$ cat src/rtl/keypad_pkg.sv
// Shared types and constants for the 4x4 matrix keypad scanner: state enum, key
// codes in the 7-seg digit code space, column strobe patterns and the key map.
package keypad_pkg;

  localparam logic [4:0] KEY_NONE = 5'd20;

  localparam logic [3:0] COL0_STROBE = 4'b0111;
  localparam logic [3:0] COL1_STROBE = 4'b1011;
  localparam logic [3:0] COL2_STROBE = 4'b1101;
  localparam logic [3:0] COL3_STROBE = 4'b1110;

  typedef enum logic [1:0] {
    SCAN     = 2'd0,
    DEBOUNCE = 2'd1,
    HELD     = 2'd2,
    RELEASE  = 2'd3
  } state_t;

  function automatic logic [3:0] col_strobe(input logic [1:0] c);
    logic [3:0] s;
    case (c)
      2'd0:    s = COL0_STROBE;
      2'd1:    s = COL1_STROBE;
      2'd2:    s = COL2_STROBE;
      default: s = COL3_STROBE;
    endcase
    return s;
  endfunction

  // Pmod KYPD legend; the bottom row is wired 0 F E D.
  function automatic logic [4:0] keymap(input logic [1:0] r, input logic [1:0] c);
    logic [4:0] k;
    case ({r, c})
      4'h0: k = 5'd1;
      4'h1: k = 5'd2;
      4'h2: k = 5'd3;
      4'h3: k = 5'd10;
      4'h4: k = 5'd4;
      4'h5: k = 5'd5;
      4'h6: k = 5'd6;
      4'h7: k = 5'd11;
      4'h8: k = 5'd7;
      4'h9: k = 5'd8;
      4'hA: k = 5'd9;
      4'hB: k = 5'd12;
      4'hC: k = 5'd0;
      4'hD: k = 5'd15;
      4'hE: k = 5'd14;
      default: k = 5'd13;
    endcase
    return k;
  endfunction

endpackage

$ cat src/rtl/keypad_scanner_if.sv
// Keypad pins plus the decoded key stream; master is the scanner, slave is the
// keypad/consumer side.
interface keypad_scanner_if;
  import keypad_pkg::*;

  // key_valid is a one-cycle pulse with no back-pressure: a consumer must take
  // key_code in the cycle key_valid is high. key_held stays high until release.
  logic [3:0] row;
  logic [3:0] col;
  logic [4:0] key_code;
  logic       key_valid;
  logic       key_held;
  state_t     dbg_state;

  modport master (
    input  row,
    output col, key_code, key_valid, key_held, dbg_state
  );

  modport slave (
    output row,
    input  col, key_code, key_valid, key_held, dbg_state
  );

endinterface

$ cat src/rtl/keypad_row_sync.sv
// Two-flop synchronizer for the asynchronous, active-low keypad rows; resets idle.
module keypad_row_sync (
  input  logic       clock_100Mhz,
  input  logic       reset,
  input  logic [3:0] row_async,
  output logic [3:0] row_sync
);

  logic [3:0] row_meta;

  always_ff @(posedge clock_100Mhz or posedge reset) begin
    if (reset) begin
      row_meta <= 4'b1111;
      row_sync <= 4'b1111;
    end else begin
      row_meta <= row_async;
      row_sync <= row_meta;
    end
  end

endmodule

$ cat src/rtl/keypad_scanner.sv
// 4x4 keypad scanner: column strobing, debounce, key decode and release tracking.
// Optional auto-repeat while a key is held is enabled by defining KEYPAD_REPEAT_EN.
module keypad_scanner #(
  parameter int SCAN_DIV     = 50000,
  parameter int DEBOUNCE_CNT = 20,
  parameter int REPEAT_DELAY = 50,
  parameter int REPEAT_RATE  = 10
) (
  input  logic              clock_100Mhz,
  input  logic              reset,
  keypad_scanner_if.master  kp
);
  import keypad_pkg::*;

  if (SCAN_DIV < 1 || DEBOUNCE_CNT < 1 || REPEAT_DELAY < 1 || REPEAT_RATE < 1) begin : g_bad_param
    $error("keypad_scanner: all timing parameters must be at least 1");
  end

  localparam int DW = (SCAN_DIV > 1) ? $clog2(SCAN_DIV) : 1;
  localparam int CW = (DEBOUNCE_CNT > 1) ? $clog2(DEBOUNCE_CNT + 1) : 1;
  localparam logic [DW-1:0] DWELL_LAST = DW'(SCAN_DIV - 1);
  localparam logic [CW-1:0] DEB_TARGET = CW'(DEBOUNCE_CNT);
  localparam logic [CW-1:0] DEB_LAST   = CW'(DEBOUNCE_CNT - 1);

  state_t         state, state_next;
  logic [DW-1:0]  dwell_cnt;
  logic [1:0]     col_idx;
  logic [1:0]     cand_row;
  logic [CW-1:0]  deb_cnt, deb_cnt_n;
  logic [CW-1:0]  rel_cnt, rel_cnt_n;
  logic [4:0]     key_code_q, key_code_n;
  logic           key_valid_q, key_valid_n;
  logic           key_held_q, key_held_n;

  logic [3:0]     row_sync;
  logic           tick;
  logic           any_low;
  logic [1:0]     low_idx;
  logic           cand_low;
  logic           col_adv;
  logic           dwell_clr;
  logic           cand_load;

`ifdef KEYPAD_REPEAT_EN
  localparam int RMAX = (REPEAT_DELAY > REPEAT_RATE) ? REPEAT_DELAY : REPEAT_RATE;
  localparam int RW   = (RMAX > 1) ? $clog2(RMAX + 1) : 1;
  localparam logic [RW-1:0] RD_LAST = RW'(REPEAT_DELAY - 1);
  localparam logic [RW-1:0] RR_LAST = RW'(REPEAT_RATE - 1);
  localparam logic [RW-1:0] R_MAX   = RW'(RMAX);

  logic [RW-1:0] rep_cnt, rep_cnt_n;
  logic          rep_first, rep_first_n;
`endif

  keypad_row_sync u_row_sync (
    .clock_100Mhz (clock_100Mhz),
    .reset        (reset),
    .row_async    (kp.row),
    .row_sync     (row_sync)
  );

  assign tick     = (dwell_cnt == DWELL_LAST);
  assign any_low  = ~&row_sync;
  assign cand_low = ~row_sync[cand_row];

  // Lowest row index wins when several rows read low in the same sample.
  always_comb begin
    low_idx = 2'd0;
    for (int i = 3; i >= 0; i--) begin
      if (!row_sync[i]) low_idx = 2'(i);
    end
  end

  always_comb begin
    state_next  = state;
    col_adv     = 1'b0;
    dwell_clr   = 1'b0;
    cand_load   = 1'b0;
    deb_cnt_n   = deb_cnt;
    rel_cnt_n   = rel_cnt;
    key_code_n  = key_code_q;
    key_valid_n = 1'b0;
    key_held_n  = key_held_q;
`ifdef KEYPAD_REPEAT_EN
    rep_cnt_n   = rep_cnt;
    rep_first_n = rep_first;
`endif
    case (state)
      SCAN: begin
        if (tick) begin
          if (any_low) begin
            cand_load = 1'b1;
            if (DEBOUNCE_CNT <= 1) begin
              state_next  = HELD;
              deb_cnt_n   = DEB_TARGET;
              rel_cnt_n   = '0;
              key_code_n  = keymap(low_idx, col_idx);
              key_valid_n = 1'b1;
              key_held_n  = 1'b1;
`ifdef KEYPAD_REPEAT_EN
              rep_cnt_n   = '0;
              rep_first_n = 1'b1;
`endif
            end else begin
              state_next = DEBOUNCE;
              deb_cnt_n  = CW'(1);
            end
          end else begin
            col_adv = 1'b1;
          end
        end
      end
      DEBOUNCE: begin
        if (tick) begin
          if (cand_low) begin
            if (deb_cnt < DEB_TARGET) deb_cnt_n = deb_cnt + CW'(1);
            if (deb_cnt >= DEB_LAST) begin
              state_next  = HELD;
              rel_cnt_n   = '0;
              key_code_n  = keymap(cand_row, col_idx);
              key_valid_n = 1'b1;
              key_held_n  = 1'b1;
`ifdef KEYPAD_REPEAT_EN
              rep_cnt_n   = '0;
              rep_first_n = 1'b1;
`endif
            end
          end else begin
            state_next = SCAN;
            col_adv    = 1'b1;
            deb_cnt_n  = '0;
          end
        end
      end
      HELD: begin
        if (tick) begin
          if (cand_low) begin
            rel_cnt_n = '0;
`ifdef KEYPAD_REPEAT_EN
            // First repeat waits REPEAT_DELAY samples, later ones REPEAT_RATE.
            if (rep_cnt >= (rep_first ? RD_LAST : RR_LAST)) begin
              key_valid_n = 1'b1;
              rep_cnt_n   = '0;
              rep_first_n = 1'b0;
            end else if (rep_cnt < R_MAX) begin
              rep_cnt_n = rep_cnt + RW'(1);
            end
`endif
          end else begin
            if (rel_cnt < DEB_TARGET) rel_cnt_n = rel_cnt + CW'(1);
`ifdef KEYPAD_REPEAT_EN
            rep_cnt_n = '0;
`endif
            if (rel_cnt >= DEB_LAST) begin
              state_next = RELEASE;
              key_code_n = KEY_NONE;
              key_held_n = 1'b0;
            end
          end
        end
      end
      RELEASE: begin
        // Restart the dwell so the next column gets a full settling window.
        state_next = SCAN;
        col_adv    = 1'b1;
        dwell_clr  = 1'b1;
        deb_cnt_n  = '0;
        rel_cnt_n  = '0;
      end
      default: state_next = SCAN;
    endcase
  end

  always_ff @(posedge clock_100Mhz or posedge reset) begin
    if (reset) begin
      state       <= SCAN;
      dwell_cnt   <= '0;
      col_idx     <= 2'd0;
      cand_row    <= 2'd0;
      deb_cnt     <= '0;
      rel_cnt     <= '0;
      key_code_q  <= KEY_NONE;
      key_valid_q <= 1'b0;
      key_held_q  <= 1'b0;
    end else begin
      state       <= state_next;
      dwell_cnt   <= (dwell_clr || tick) ? '0 : dwell_cnt + DW'(1);
      if (col_adv) col_idx <= col_idx + 2'd1;
      if (cand_load) cand_row <= low_idx;
      deb_cnt     <= deb_cnt_n;
      rel_cnt     <= rel_cnt_n;
      key_code_q  <= key_code_n;
      key_valid_q <= key_valid_n;
      key_held_q  <= key_held_n;
    end
  end

`ifdef KEYPAD_REPEAT_EN
  always_ff @(posedge clock_100Mhz or posedge reset) begin
    if (reset) begin
      rep_cnt   <= '0;
      rep_first <= 1'b1;
    end else begin
      rep_cnt   <= rep_cnt_n;
      rep_first <= rep_first_n;
    end
  end
`endif

  assign kp.col       = col_strobe(col_idx);
  assign kp.key_code  = key_code_q;
  assign kp.key_valid = key_valid_q;
  assign kp.key_held  = key_held_q;
  assign kp.dbg_state = state;

endmodule

$ cat src/flat_wrapper.sv
// flat-port wrapper written by rule: the top's interface ports become plain ports
module keypad_scanner_flat import keypad_pkg::*;
#(
  parameter int SCAN_DIV     = 50000,
  parameter int DEBOUNCE_CNT = 20,
  parameter int REPEAT_DELAY = 50,
  parameter int REPEAT_RATE  = 10
)
  (clock_100Mhz, reset, kp_row, kp_col, kp_key_code, kp_key_valid, kp_key_held, kp_dbg_state);
  keypad_scanner_if kp_i ();
  input  logic clock_100Mhz;
  input  logic reset;
  input wire logic [$bits(kp_i.row)-1:0] kp_row;
  output wire logic [$bits(kp_i.col)-1:0] kp_col;
  output wire logic [$bits(kp_i.key_code)-1:0] kp_key_code;
  output wire logic [$bits(kp_i.key_valid)-1:0] kp_key_valid;
  output wire logic [$bits(kp_i.key_held)-1:0] kp_key_held;
  output wire logic [$bits(kp_i.dbg_state)-1:0] kp_dbg_state;
  assign kp_i.row = kp_row;
  assign kp_col = kp_i.col;
  assign kp_key_code = kp_i.key_code;
  assign kp_key_valid = kp_i.key_valid;
  assign kp_key_held = kp_i.key_held;
  assign kp_dbg_state = kp_i.dbg_state;
  keypad_scanner #(.SCAN_DIV(SCAN_DIV), .DEBOUNCE_CNT(DEBOUNCE_CNT), .REPEAT_DELAY(REPEAT_DELAY), .REPEAT_RATE(REPEAT_RATE)) u_core (.clock_100Mhz(clock_100Mhz), .reset(reset), .kp(kp_i));
endmodule
$ cat config.mk
export PLATFORM = asap7
export DESIGN_NAME = keypad_scanner_flat
export DESIGN_NICKNAME = d
export VERILOG_FILES = /design/src/rtl/keypad_pkg.sv /design/src/rtl/keypad_scanner_if.sv /design/src/rtl/keypad_row_sync.sv /design/src/rtl/keypad_scanner.sv /design/src/flat_wrapper.sv
export SDC_FILE = /design/constraint.sdc
export NUM_CORES = 1
export LEC_CHECK = 0
export BUFFER_PORTS_ARGS = -buffer_cell BUFx2_ASAP7_75t_R
export CORE_ASPECT_RATIO = 0.7
export CORE_UTILIZATION = 42
export CORNER = WC
export CTS_CLUSTER_SIZE = 20
export DETAILED_ROUTE_END_ITERATION = 7
export PLACE_DENSITY = 0.63
export RECOVER_POWER = 100
export SYNTH_ARGS = -nofsm -noshare
export SYNTH_HDL_FRONTEND = slang
export SYNTH_SLANG_ARGS = --single-unit
$ cat constraint.sdc
# times in ps, capacitances in fF
create_clock -name clock_100Mhz -period 681 [get_ports clock_100Mhz]
set_input_delay 34.05 -clock clock_100Mhz [delete_from_list [all_inputs] [get_ports clock_100Mhz]]
set_output_delay 34.05 -clock clock_100Mhz [all_outputs]
set_load 10 [all_outputs]
## Word-level counts from Yosys, hierarchy flattened

Memories as Yosys holds them, arrays and structs flattened.
Index checks and enable logic that the tools add are counted.

| word-level totals | value |
|---|---|
| bits in registers | 47 |
| bits in read-only memories | 64 |
| input bits | 6 |
| output and inout bits | 13 |
| logic and storage cells | 106 |
| memories | 1 |

| operators by class | value |
|---|---|
| add/sub/neg operators | 4 |
| order comparisons | 5 |
| eq/ne operators | 17 |
| multiplexer cells | 57 |
| reductions and logical operators | 11 |

Memory list:

| memory | words | width | read ports | clocked after memory_dff | write ports | RTL line | text |
|---|---|---|---|---|---|---|---|
| (no name shown) | 16 | 4 | 1 | 0 | 0 | keypad_pkg.sv:33 | `case ({r, c})` |

Operators with widths:

| kind | count |
|---|---|
| 5-bit 2-to-1 mux | 17 |
| 5-bit case mux with 3 select lines | 2 |
| 2-bit 2-to-1 mux | 12 |
| 1-bit 2-to-1 mux | 19 |
| 16-bit by 1-bit adder with 16-bit output (second input constant) | 1 |
| 16-bit equality test (second input constant) | 1 |
| 16-bit 2-to-1 mux | 1 |
| 7-bit AND reduction | 2 |
| 2-bit by 1-bit inequality test with 1-bit output (second input constant) | 6 |
| 4-bit case mux with 3 select lines | 1 |
| 5-bit by 1-bit adder with 5-bit output (second input constant) | 2 |
| 5-bit greater-or-equal comparator (second input constant) | 2 |
| 5-bit < comparator (second input constant) | 2 |
| 5-bit case mux with 2 select lines | 1 |
| 2-bit case mux with 4 select lines | 1 |
| 2-bit equality test (second input constant) | 3 |
| 3-bit by 1-bit inequality test with 1-bit output (second input constant) | 2 |
| 6-bit AND reduction | 1 |
| 3-bit nonzero test | 2 |
| 5-bit AND reduction | 1 |
| 2-bit by 1-bit equality test with 1-bit output (second input constant) | 2 |
| 2-bit zero test | 2 |
| 2-bit inequality test (second input constant) | 2 |
| 4-bit AND reduction | 1 |
| 8 further kinds | 8 |

## Logic depth before layout (Yosys ltp)

Gate-level depths: netlist of run 1.

| depth | value |
|---|---|
| depth after elaboration | 5 |
| gate-level depth with buffers | 7 |

## Hierarchy

A second synthesis of run 1 with hierarchy kept.

| second synthesis, totals | value |
|---|---|
| cell total of the unflattened synthesis | 273 |
| area, all modules | 38.054 um^2 |

Modules (own cells, without submodules):

| module | times used | cells each | area an instance (um^2) | seq. area each (um^2) |
|---|---|---|---|---|
| keypad_scanner | 1 | 255 | 34.321 | 14.784 |
| keypad_row_sync | 1 | 18 | 3.732 | 3.033 |

## Worst setup path before layout of run 1

Ideal clock, no wire load.

| timing path | value |
|---|---|
| kind | register -> register |
| start point | reg u_core.dwell_cnt[1] |
| end point | reg u_core.dwell_cnt[15] |
| setup time | 35.0 ps |
| arrival | 469.6 ps |
| setup slack | 176.3 ps |
| stages on the path, launching flop included | 7 |
| period minus slack after synthesis | 504.7 ps |
| cells stage by stage | DFFASRHQNx1 OR5x1 OR5x1 OR3x1 OR2x2 OAI21x1 AND3x2 |

| on the way | value |
|---|---|
| longest elaborated chain between the ends | 3 |
| elaborated cells between the ends (all ways) | 4 |
| classes of those cells | add/sub: 1; eq/ne: 1; mux: 1; reduce/logical: 1 |

Ends and longest elaborated chain:

| item | RTL line | text |
|---|---|---|
| start, declared | keypad_scanner.sv:26 | `logic [DW-1:0] dwell_cnt;` |
| start signal, assigned | keypad_scanner.sv:187 | `dwell_cnt <= (dwell_clr \|\| tick) ? '0 : dwell_cnt + DW'(1);` |
| branches (longest 2 deep; another with 16-bit by 1-bit adder with 16-bit output) | - |  |
| 16-bit 2-to-1 mux (*) | keypad_scanner.sv:187 |  |

Every way passes the cells marked *.
A chain may end at the register's enable or synchronous reset.

## Worst setup path after layout of run 1

| timing path | value |
|---|---|
| start point | reg u_core.dwell_cnt[0] |
| end point | reg u_core.rel_cnt[0] |

| on the way | value |
|---|---|
| longest elaborated chain between the ends | 3 |
| elaborated cells between the ends (all ways) | 4 |
| classes of those cells | eq/ne: 3; reduce/logical: 1 |

Ends and longest elaborated chain:

| item | RTL line | text |
|---|---|---|
| 16-bit equality test (*) | keypad_scanner.sv:62 | `assign tick = (dwell_cnt == DWELL_LAST);` |
| 2-bit by 1-bit inequality test with 1-bit output (no source line) | - |  |
| 6-bit AND reduction (no source line) (*) | - |  |
| end signal, assigned | keypad_scanner.sv:191 | `rel_cnt <= rel_cnt_n;` |
| end, declared | keypad_scanner.sv:30 | `logic [CW-1:0] rel_cnt, rel_cnt_n;` |

Mark *: on every way between the ends. The rest lies on a longest branch, timed or not.

==> impl_metrics.toml, run 1 <==
[outcome]
status = "finished, violations left"
violations = "slew limit"

[routing]
wl_m2_um = 312
wl_per_cell_um = 1.61
vias = 2568
dr.pass1.iters = 3
drc = 0
drtIter0Drc = 73
wl_m3_um = 269
dr_wl_m4_um = 53
postRouteAntennaNets = 0
wl_um = 643
routed_via_density = 6.42

[floorplanning]
initial_core_util = 0.428
io_pins = 19
dieArea_um2 = 133
core-area_um2 = 88.8
die_x_um = 13.4
die_h_um = 9.96
std_cell_rows = 29

[setup_path]
worstSetupPathType = "flop to flop"
r2r_cells = 6
critPathSlowestCell = "DFFASRHQNx1"
critPathLaunchType = "flop"
cp.arrival_ps = 588
regToRegEndpoint = "u_core.rel_cnt[0]"
crit_buf_inv = 0
rrSetupSlack_ps = 150
cp_data_required_time_ps = 738
path_max_fanout = 17
max_stage_delay_ps = 135
cpMostUsedCell = "OR4x1"
rr_startpoint = "u_core.dwell_cnt[0]"
critPathCaptureType = "flop"
cp_top_family = "simple AND/OR/NAND/NOR gates"
path_cells = "OR4x1 > OR4x1 > OA31x2 > OR4x1 > NAND2x1 > OA21x2"

[final_layout]
nets = 347
area_delta_synth_final_pct = 16.3
insertedDiodeCount = 0
drive_above_1_share = 0.266

[logic_synthesis]
yosys_most_used_dff = "DFFASRHQNx1"
syn_inst = 264
synth_cell_type_count = 32
synthArstFlopShare = 1.00
yosysTopAreaCell = "DFFASRHQNx1"
synth-seq-cells = 47
ys_top_cells_by_area = "DFFASRHQNx1 (47%), NAND2x1 (6.9%), AND3x1 (3.9%), INVx1 (3.6%), OAI21x1 (3.4%)"
ys_seq_area_frac = 0.469
synth_common_cells = "DFFASRHQNx1 (47), INVx1 (31), NAND2x1 (30)"
synth_fa_ha_area_frac = 0
synth.cell_area_um2 = 38.0
synthSimpleGateAreaFrac = 0.279
synth_xor_xnor_area_share = 0.0299
yosysWarnings = 1
synth_comb_area_leader = "simple AND/OR/NAND/NOR gates"
syn-mean-instance-area_um2 = 0.144
yosysMostFrequentCell = "DFFASRHQNx1"
synth_top_area_frac = 0.469
synth_compound_area_frac = 0.169

[global_routing]
m3_usage = 0.102
gr-usage-m4 = 0.0226
grt_pass1_vias = 2250
grt_pass1_wl_um = 1080
grt_use_total = 0.0630
grt_max_degree = 32
use_m2 = 0.173
grt-ovfl-total = 0
busiest_layer = "M2"

[flow_run]
drv_cap = 0

[sta]
rsz0062_at_grt = "no"
min_period_ps = 531
min_period_over_period = 0.780
tightest_slew_ps = 441
skew_ps = 6.65
hold_violations = 0
relSlewSlack = -0.379
slew_violations = 32
tns_ps = 0
fmax_mhz = 1880
setup_viol = 0

[hold_path]
hold_depth = 4
min_to = "u_core.u_row_sync.row_meta[0]"
worstHoldStart = "kp_row[0]"
holdCritPathClass = "primary input to flop"

[power_and_ir_drop]
clkPwrFrac = 0.426
intPower_mw = 0.0523
finalPower_mw = 0.0779
ir_drop_mv = 0.749
combPwrFrac = 0.069
seqPwrFrac = 0.505
netSwitchingPower_mw = 0.0251
powerDensity_nw_per_um2 = 1760
p_leak_nw = 474
switching_share = 0.322

[cts]
cts_buffer_depth = 2
path_clk_slew_ps = 41
cts_setup_buffers = 0
clock-sinks = 47
cts.htree.levels = 2
clk_latency_ps = 85
cts_root_buf = "BUFx4"
cts_buffers = 5
cts_tree = "built"

[place]
numPortBuffers = 18
gp_congestion = 0.569
hpwl_um = 476
[worst max path at each step]
stage / depth (start not counted) / to / from
CTS: 6 / u_core.dwell_cnt[15] / u_core.dwell_cnt[0]
global route: 6 / u_core.rel_cnt[0] / u_core.dwell_cnt[0]
detailed placement: 6 / u_core.dwell_cnt[15] / u_core.dwell_cnt[0]
floorplan: 6 / u_core.dwell_cnt[15] / u_core.dwell_cnt[1]
finish: 6 / u_core.rel_cnt[0] / u_core.dwell_cnt[0]
global placement: 6 / u_core.dwell_cnt[15] / u_core.dwell_cnt[0]
[worst min-delay path, stage by stage]
cell   delay (ps)
BUFx2          23
BUFx2          26
BUFx2          26
BUFx2          27
[cells by family (layout without fill, tap and decap cells)]
group / Yosys count / count (layout)
buffers and inverters: 39 / 71
and+or+nand+nor: 114 / 114
other: 1 / 47
AOI/OAI and AO/OA: 56 / 56
DFF: 47 / 47
xor gates and xnor gates: 7 / 7
[per-layer routing]
metal  vias up  share of wire
M6           0              0
M3         113           0.42
M7           -              0
M2        1434           0.49
M1        1011              -
M5           0          0.012
M4          10          0.082
[metrics by stage]
stage                     instances  utilization  hold WS (ps)  instance area (µm²)  setup slack (ps)
final                           400        0.497          23.4                 44.2               150
after global routing            400        0.497          18.7                 44.2               135
after CTS                       400        0.498          20.5                 44.2               151
after detailed placement        379        0.479          41.1                 42.5               151
after global placement          379        0.479          40.9                 42.5               157
after floorplan                 310            -          15.2                 40.0               176
[layout make-up]
class	instances	area, µm²
fill	482	44.6
multi-input combinational	177	18.2
sequential	47	17.8
timing repair buffer	32	2.33
tie	47	2.06
tap	58	1.69
inverter	31	1.36
clock buffer	5	0.510
clock inverter	3	0.233
[cells in the final DEF (no fill, tap or decap), types with 2 or more instances in the layout]
master	instances
OR2x2	9
OAI21x1	11
AOI211x1	2
AO21x1	11
BUFx4	5
AND2x2	12
OA21x2	11
OR4x1	6
INVx3	2
OR3x1	13
XOR2x2	2
XNOR2x2	4
BUFx2	32
AND4x1	5
INVx1	31
AND5x1	2
AOI21x1	6
TIEHIx1	47
AND3x1	17
NOR3x1	2
NAND2x1	30
DFFASRHQNx1	47
OA211x2	10
NOR2x1	10
OR5x1	6
[power groups by stage]
stage               combinational [mW]  clock, mW  sequential (mW)
CTS                            0.00543     0.0345           0.0393
global route                   0.00579     0.0364           0.0393
global placement               0.00445          0           0.0406
finish                         0.00538     0.0332           0.0393
floorplan                      0.00353          0           0.0405
detailed placement             0.00447          0           0.0406
[state kept, by name (all words and copies together), names as in the netlist]
register	count
u_core.dwell_cnt	16
u_core.cand_row	2
u_core.deb_cnt	5
u_core.rel_cnt	5
u_core.col_idx	2
u_core.kp.dbg_state	2
u_core.u_row_sync.row_meta	4
u_core.kp.key_valid	1
u_core.kp.key_code	5
u_core.u_row_sync.row_sync	4
u_core.kp.key_held	1
[repair_timing]
item | in CTS | in global routing
setup endpoints to repair | 0 | 0
gates resized for setup | 0 | 0
endpoints found under the hold margin | 5 | 0
hold buffers | 13 | 0
Note: power is estimated with default switching activity, not from simulation.
==> run 2, diff against run 1 <==
- PLACE_DENSITY: 0.63 -> 0.65
- clock period: 681 -> 457 ps (I/O delays scaled with it)
==> run 2 against run 1 <==
The run still ends with slew limit unresolved. Via count grew 8.4%. Sequential cell count is the same. Register-to-register slack lost 150 ps. Critical path depth grew 1. Sequential share of layout area shrank 3.2 points. Hold slack lost 7.6 ps. Fmax grew 16%. Combinational power grew 53%. Sequential power grew 49%. Die area is the same. Largest cell class unchanged. Largest power group unchanged.
==> impl_metrics.toml, run 2 (same netlist as run 1, synthesis figures left out) <==
[sta]
relSlewSlack = -0.331
fmax_mhz = 2190
hold_slack_ps = 15.8
min_period_over_period = 0.999
rsz0062_at_grt = "yes"
hold_violations = 0
setup_viol = 0
slew_violations = 29
skew_ps = 5.13
setup_slack_ps = 0.648
min_period_ps = 456
tns_ps = 0
tightest_slew_ps = 426

[place]
hpwl_um = 518
numPortBuffers = 18
gp_congestion = 0.547
place_ws_ps = -7.10

[hold_path]
holdCritPathClass = "primary input to flop"
hold_depth = 4
min_to = "u_core.u_row_sync.row_meta[3]"
worstHoldStart = "kp_row[3]"

[final_layout]
utilization = 0.540
fillers = 464
drive_above_1_share = 0.368
nets = 398
seq_area_um2 = 17.8
insertedDiodeCount = 0
regMostFlops = "u_core.dwell_cnt"
final_common_cell = "BUFx2"
multiInputGateArea_um2 = 18.3
most-common-layout-cells = "BUFx2 (82), DFFASRHQNx1 (47), TIEHIx1 (47)"
largest_reg_flops = 16
area_delta_synth_final_pct = 26.3

[floorplanning]
core-area_um2 = 88.8
die_x_um = 13.4
die_h_um = 9.96
io_pins = 19
dieArea_um2 = 133
initial_core_util = 0.428
std_cell_rows = 29

[setup_path]
path_cells = "BUFx2 > OR3x1 > OR5x1 > OR3x1 > OR2x2 > OAI21x1 > AND3x2"
critPathCaptureType = "flop"
critPathSlowestCell = "DFFASRHQNx1"
regToRegEndpoint = "u_core.dwell_cnt[15]"
rr_startpoint = "u_core.dwell_cnt[10]"
max_stage_delay_ps = 100
path_max_fanout = 4
cpMostUsedCell = "OR3x1"
rrSetupSlack_ps = 0.6
r2r_cells = 7
cp_data_required_time_ps = 510
cp.arrival_ps = 509
critPathLaunchType = "flop"
worstSetupPathType = "flop to flop"

[cts]
clk_latency_ps = 81
cts.htree.levels = 2
cts_buffer_depth = 2
cts_buffers = 5
path_clk_slew_ps = 35
cts_tree = "built"
clock-sinks = 47
cts_root_buf = "BUFx4"

[routing]
routed_via_density = 6.20
postRouteAntennaNets = 0
wl_um = 663
drtIter0Drc = 54
vias = 2783
wl_per_cell_um = 1.48
drc = 0
dr.pass1.iters = 4

[global_routing]
grt_use_total = 0.0647
grt_max_degree = 29
grt-ovfl-total = 0
grt_pass1_wl_um = 1110
grt_pass1_vias = 2452

[outcome]
violations = "slew limit"
status = "finished, violations left"

[power_and_ir_drop]
ir_drop_mv = 1.05
powerDensity_nw_per_um2 = 2300
finalPower_mw = 0.110
p_leak_nw = 564

[flow_run]
drv_cap = 0
## run 2: worst max path at each step
stage | start | end
after detailed placement | u_core.dwell_cnt[2] | u_core.dwell_cnt[15]
after global placement | u_core.dwell_cnt[2] | u_core.dwell_cnt[15]
after global routing | u_core.dwell_cnt[1] | u_core.rel_cnt[3]
after CTS | u_core.dwell_cnt[1] | u_core.rel_cnt[3]
final | u_core.dwell_cnt[10] | u_core.dwell_cnt[15]
after floorplan | u_core.dwell_cnt[1] | u_core.dwell_cnt[15]
## run 2: metal layers
metal	track usage	wire, µm
M2	0.173	315
M3	0.108	285
M4	0.0226	53
M5	0.0158	9
M6	0	0
M7	0	0
## run 2: stage by stage
stage | area (µm²) | instances
3_5_place_dp | 46.0 | 424
6_report | 48.0 | 449
3_3_place_gp | 46.0 | 424
2_1_floorplan | 40.1 | 310
5_1_grt | 48.0 | 449
4_1_cts | 47.6 | 444
## run 2: final cells by class
type,count,share of cell area
inverters,31,0.0289
well taps,58,0.0353
tie cells,47,0.0429
flip-flops and latches,47,0.372
clock buffers,6,0.0122
repair buffers,83,0.127
multi-input cells,177,0.382
## run 2: repair_timing
item	CTS	global route
pin swaps	2	12
resized for setup	0	3
endpoints found under the hold margin	20	0
setup buffers	1	5
setup endpoints to repair	8	19
hold buffers	13	0
## run 2: critical path, delay by kind of cell (launching register included)
family	cells	cell delay, ps
AO/OA/AOI/OAI	1	20
buffers and inverters	1	41
flip-flops	1	100
AND/OR/NAND/NOR	5	266
## run 2: power by group
group	switching [mW]	total, mW	leakage, nW	internal [mW]
Sequential	0.000471	0.0586	93.9	0.0580
Combinational	0.00540	0.00824	461	0.00238
Clock	0.0264	0.0437	9.19	0.0172
==> run 3, diff against run 2 <==
- ABC_AREA: unset -> 1
- SLEW_MARGIN: unset -> 20
- clock period: 457 -> 391 ps (I/O delays scaled with it)
==> run 3 against run 2 <==
The flow finishes with violations (setup timing). Sequential power rose by 17%. Register-to-register slack worse by 28 ps. Utilization rose by 3.5 points. Cell count increased by 28%. First-iteration DRC count down 70%. Routed wire length up 24%. Synthesized area up 18%. Count of clock-buffer cells in the layout increased by 1. Critical endpoint is now u_core.dwell_cnt[10].
==> impl_metrics.toml, run 3 <==
[power_and_ir_drop]
powerDensity_nw_per_um2 = 2450
netSwitchingPower_mw = 0.0435
finalPower_mw = 0.145
intPower_mw = 0.101
seqPwrFrac = 0.472
ir_drop_mv = 1.15
p_leak_nw = 761
switching_share = 0.300
combPwrFrac = 0.077
clkPwrFrac = 0.451

[sta]
hold_violations = 0
fmax_mhz = 2390
relSlewSlack = 0.135
min_period_over_period = 1.07
rsz0062_at_grt = "yes"
min_period_ps = 418
tightest_slew_ps = 277
setup_viol = 33
slew_violations = 0
skew_ps = 6.31
setup_slack_ps = -27.3

[outcome]
status = "finished, violations left"
violations = "setup timing"

[place]
place_area_um2 = 55.7
hpwl_um = 667
gp_congestion = 0.576
place_ws_ps = -30.4
dpl.cell_count = 544
numPortBuffers = 18

[logic_synthesis]
yosysTopAreaCell = "DFFASRHQNx1"
yosys_most_used_dff = "DFFASRHQNx1"
syn_inst = 348
synthArstFlopShare = 1.00
yosysMostFrequentCell = "INVx1"
synth-seq-cells = 47
synth.cell_area_um2 = 45.0
synth_common_cells = "INVx1 (57), NAND2x1 (55), NOR2x1 (53)"
syn-mean-instance-area_um2 = 0.129
yosysWarnings = 1
synth_top_area_frac = 0.396
ys_top_cells_by_area = "DFFASRHQNx1 (40%), NAND2x1 (11%), NOR2x1 (10%), OAI21x1 (8.6%), INVx1 (5.5%)"
ys_seq_area_frac = 0.396
synth_cell_type_count = 27

[routing]
routed.top_layer = "M5"
wl_m3_um = 368
dr_wl_m4_um = 66
routed_via_density = 5.72
vias = 3296
dr.pass1.iters = 3
wl_um = 821
drtIter0Drc = 16
postRouteAntennaNets = 0
wl_m2_um = 378
drc = 0
wl_per_cell_um = 1.43

[hold_path]
min_to = "u_core.u_row_sync.row_meta[3]"
holdCritPathClass = "primary input to flop"
hold_depth = 4
worstHoldStart = "kp_row[3]"

[final_layout]
most-common-layout-cells = "BUFx2 (101), INVx1 (54), NAND2x1 (54)"
final_cell_area_um2 = 59.2
drive_above_1_share = 0.346
regMostFlops = "u_core.dwell_cnt"
insertedDiodeCount = 0
nets = 519
area_delta_synth_final_pct = 31.7
fin_cells = 576
largest_reg_flops = 16
utilization = 0.575
final_common_cell = "BUFx2"

[setup_path]
cpMostUsedCell = "NOR2x1"
max_stage_delay_ps = 107
cp_top_family = "simple AND/OR/NAND/NOR gates"
critPathSlowestCell = "DFFASRHQNx1"
rr_startpoint = "u_core.dwell_cnt[8]"
critPathCaptureType = "flop"
cp.arrival_ps = 474
regToRegEndpoint = "u_core.dwell_cnt[10]"
critPathLaunchType = "flop"
worstSetupPathType = "flop to flop"
r2r_cells = 10
path_max_fanout = 6
rrSetupSlack_ps = -27
cp_data_required_time_ps = 447
crit_buf_inv = 3
path_cells = "INVx1 > NAND2x1 > NOR2x1 > NAND2x1 > NOR2x1 > BUFx2 > NOR2x2 > INVx3 > AO21x1 > NOR2x1"

[cts]
clk_latency_ps = 84
cts_buffers = 5
path_clk_slew_ps = 41
cts.htree.levels = 2
cts_root_buf = "BUFx4"
cts_tree = "built"
cts_buffer_depth = 2
clock-sinks = 47

[global_routing]
grt_pass1_wl_um = 1380
grt_max_degree = 24
grt_pass1_vias = 3019
grt_use_total = 0.0690
grt-ovfl-total = 0

[floorplanning]
io_pins = 19
die_h_um = 10.7
initial_core_util = 0.436
core-area_um2 = 103
die_x_um = 14.4
dieArea_um2 = 153
std_cell_rows = 31

[flow_run]
drv_cap = 0
## run 3: cells by family after synthesis
group / synth area share
flops: 0.396
other cells: 0.000972
compound gates: 0.158
simple gates: 0.335
buf+inv: 0.0784
xor+xnor: 0.0321
## run 3: stage by stage
| step | TNS (ps) | hold slack, ps |
|---|---|---|
| finish | -641 | 8.70 |
| detailed placement | -622 | 26.4 |
| global placement | -465 | 26.5 |
| global route | -1161 | 2.63 |
| floorplan | -1059 | 0.693 |
| CTS | -551 | 6.22 |
## run 3: worst max-delay path by stage
stage                                 from                     end  cells past startpoint
floorplan           u_core.kp.dbg_state[1]  u_core.kp.dbg_state[1]                      6
global placement       u_core.dwell_cnt[8]   u_core.kp.key_code[3]                     10
detailed placement    u_core.dwell_cnt[10]   u_core.kp.key_code[3]                      9
CTS                   u_core.dwell_cnt[10]   u_core.kp.key_code[1]                      9
global route           u_core.dwell_cnt[8]   u_core.kp.key_code[3]                     10
finish                 u_core.dwell_cnt[8]    u_core.dwell_cnt[10]                     10
## run 3: power by group through the flow
stage	clock network (mW)	registers (mW)	logic [mW]
final	0.0653	0.0684	0.0112
after detailed placement	0	0.0706	0.00932
after floorplan	0	0.0707	0.00661
after global routing	0.0703	0.0684	0.0120
after CTS	0.0669	0.0684	0.0111
after global placement	0	0.0706	0.00922
## run 3: metal layers
| layer | global-route usage | vias up |
|---|---|---|
| M7 | 0 | - |
| M2 | 0.182 | 1817 |
| M1 | - | 1351 |
| M5 | 0.00980 | 0 |
| M6 | 0 | 0 |
| M4 | 0.0197 | 12 |
| M3 | 0.125 | 116 |
## run 3: worst register-to-register path, stage delays in order, from the launching register on
cell and delay [ps]:
DFFASRHQNx1 107, INVx1 28, NAND2x1 29, NOR2x1 21, NAND2x1 20, NOR2x1 23
BUFx2 44, NOR2x2 35, INVx3 28, AO21x1 40, NOR2x1 17
## run 3: area by class of cell
| class | instances | area (µm²) |
|---|---|---|
| clock inverter | 1 | 0.0875 |
| tie | 47 | 2.06 |
| clock buffer | 7 | 0.787 |
| timing repair buffer | 118 | 9.21 |
| tap | 62 | 1.81 |
| fill | 559 | 43.8 |
| sequential | 47 | 17.8 |
| multi-input combinational | 232 | 24.5 |
| inverter | 62 | 2.99 |
## run 3: what timing repair did
action,in CTS,in global routing
resized for setup,15,2
setup endpoints to repair,31,34
pin swaps,21,10
hold endpoints to repair,18,0
hold buffers,14,0
cloned,0,0
setup buffers,8,3
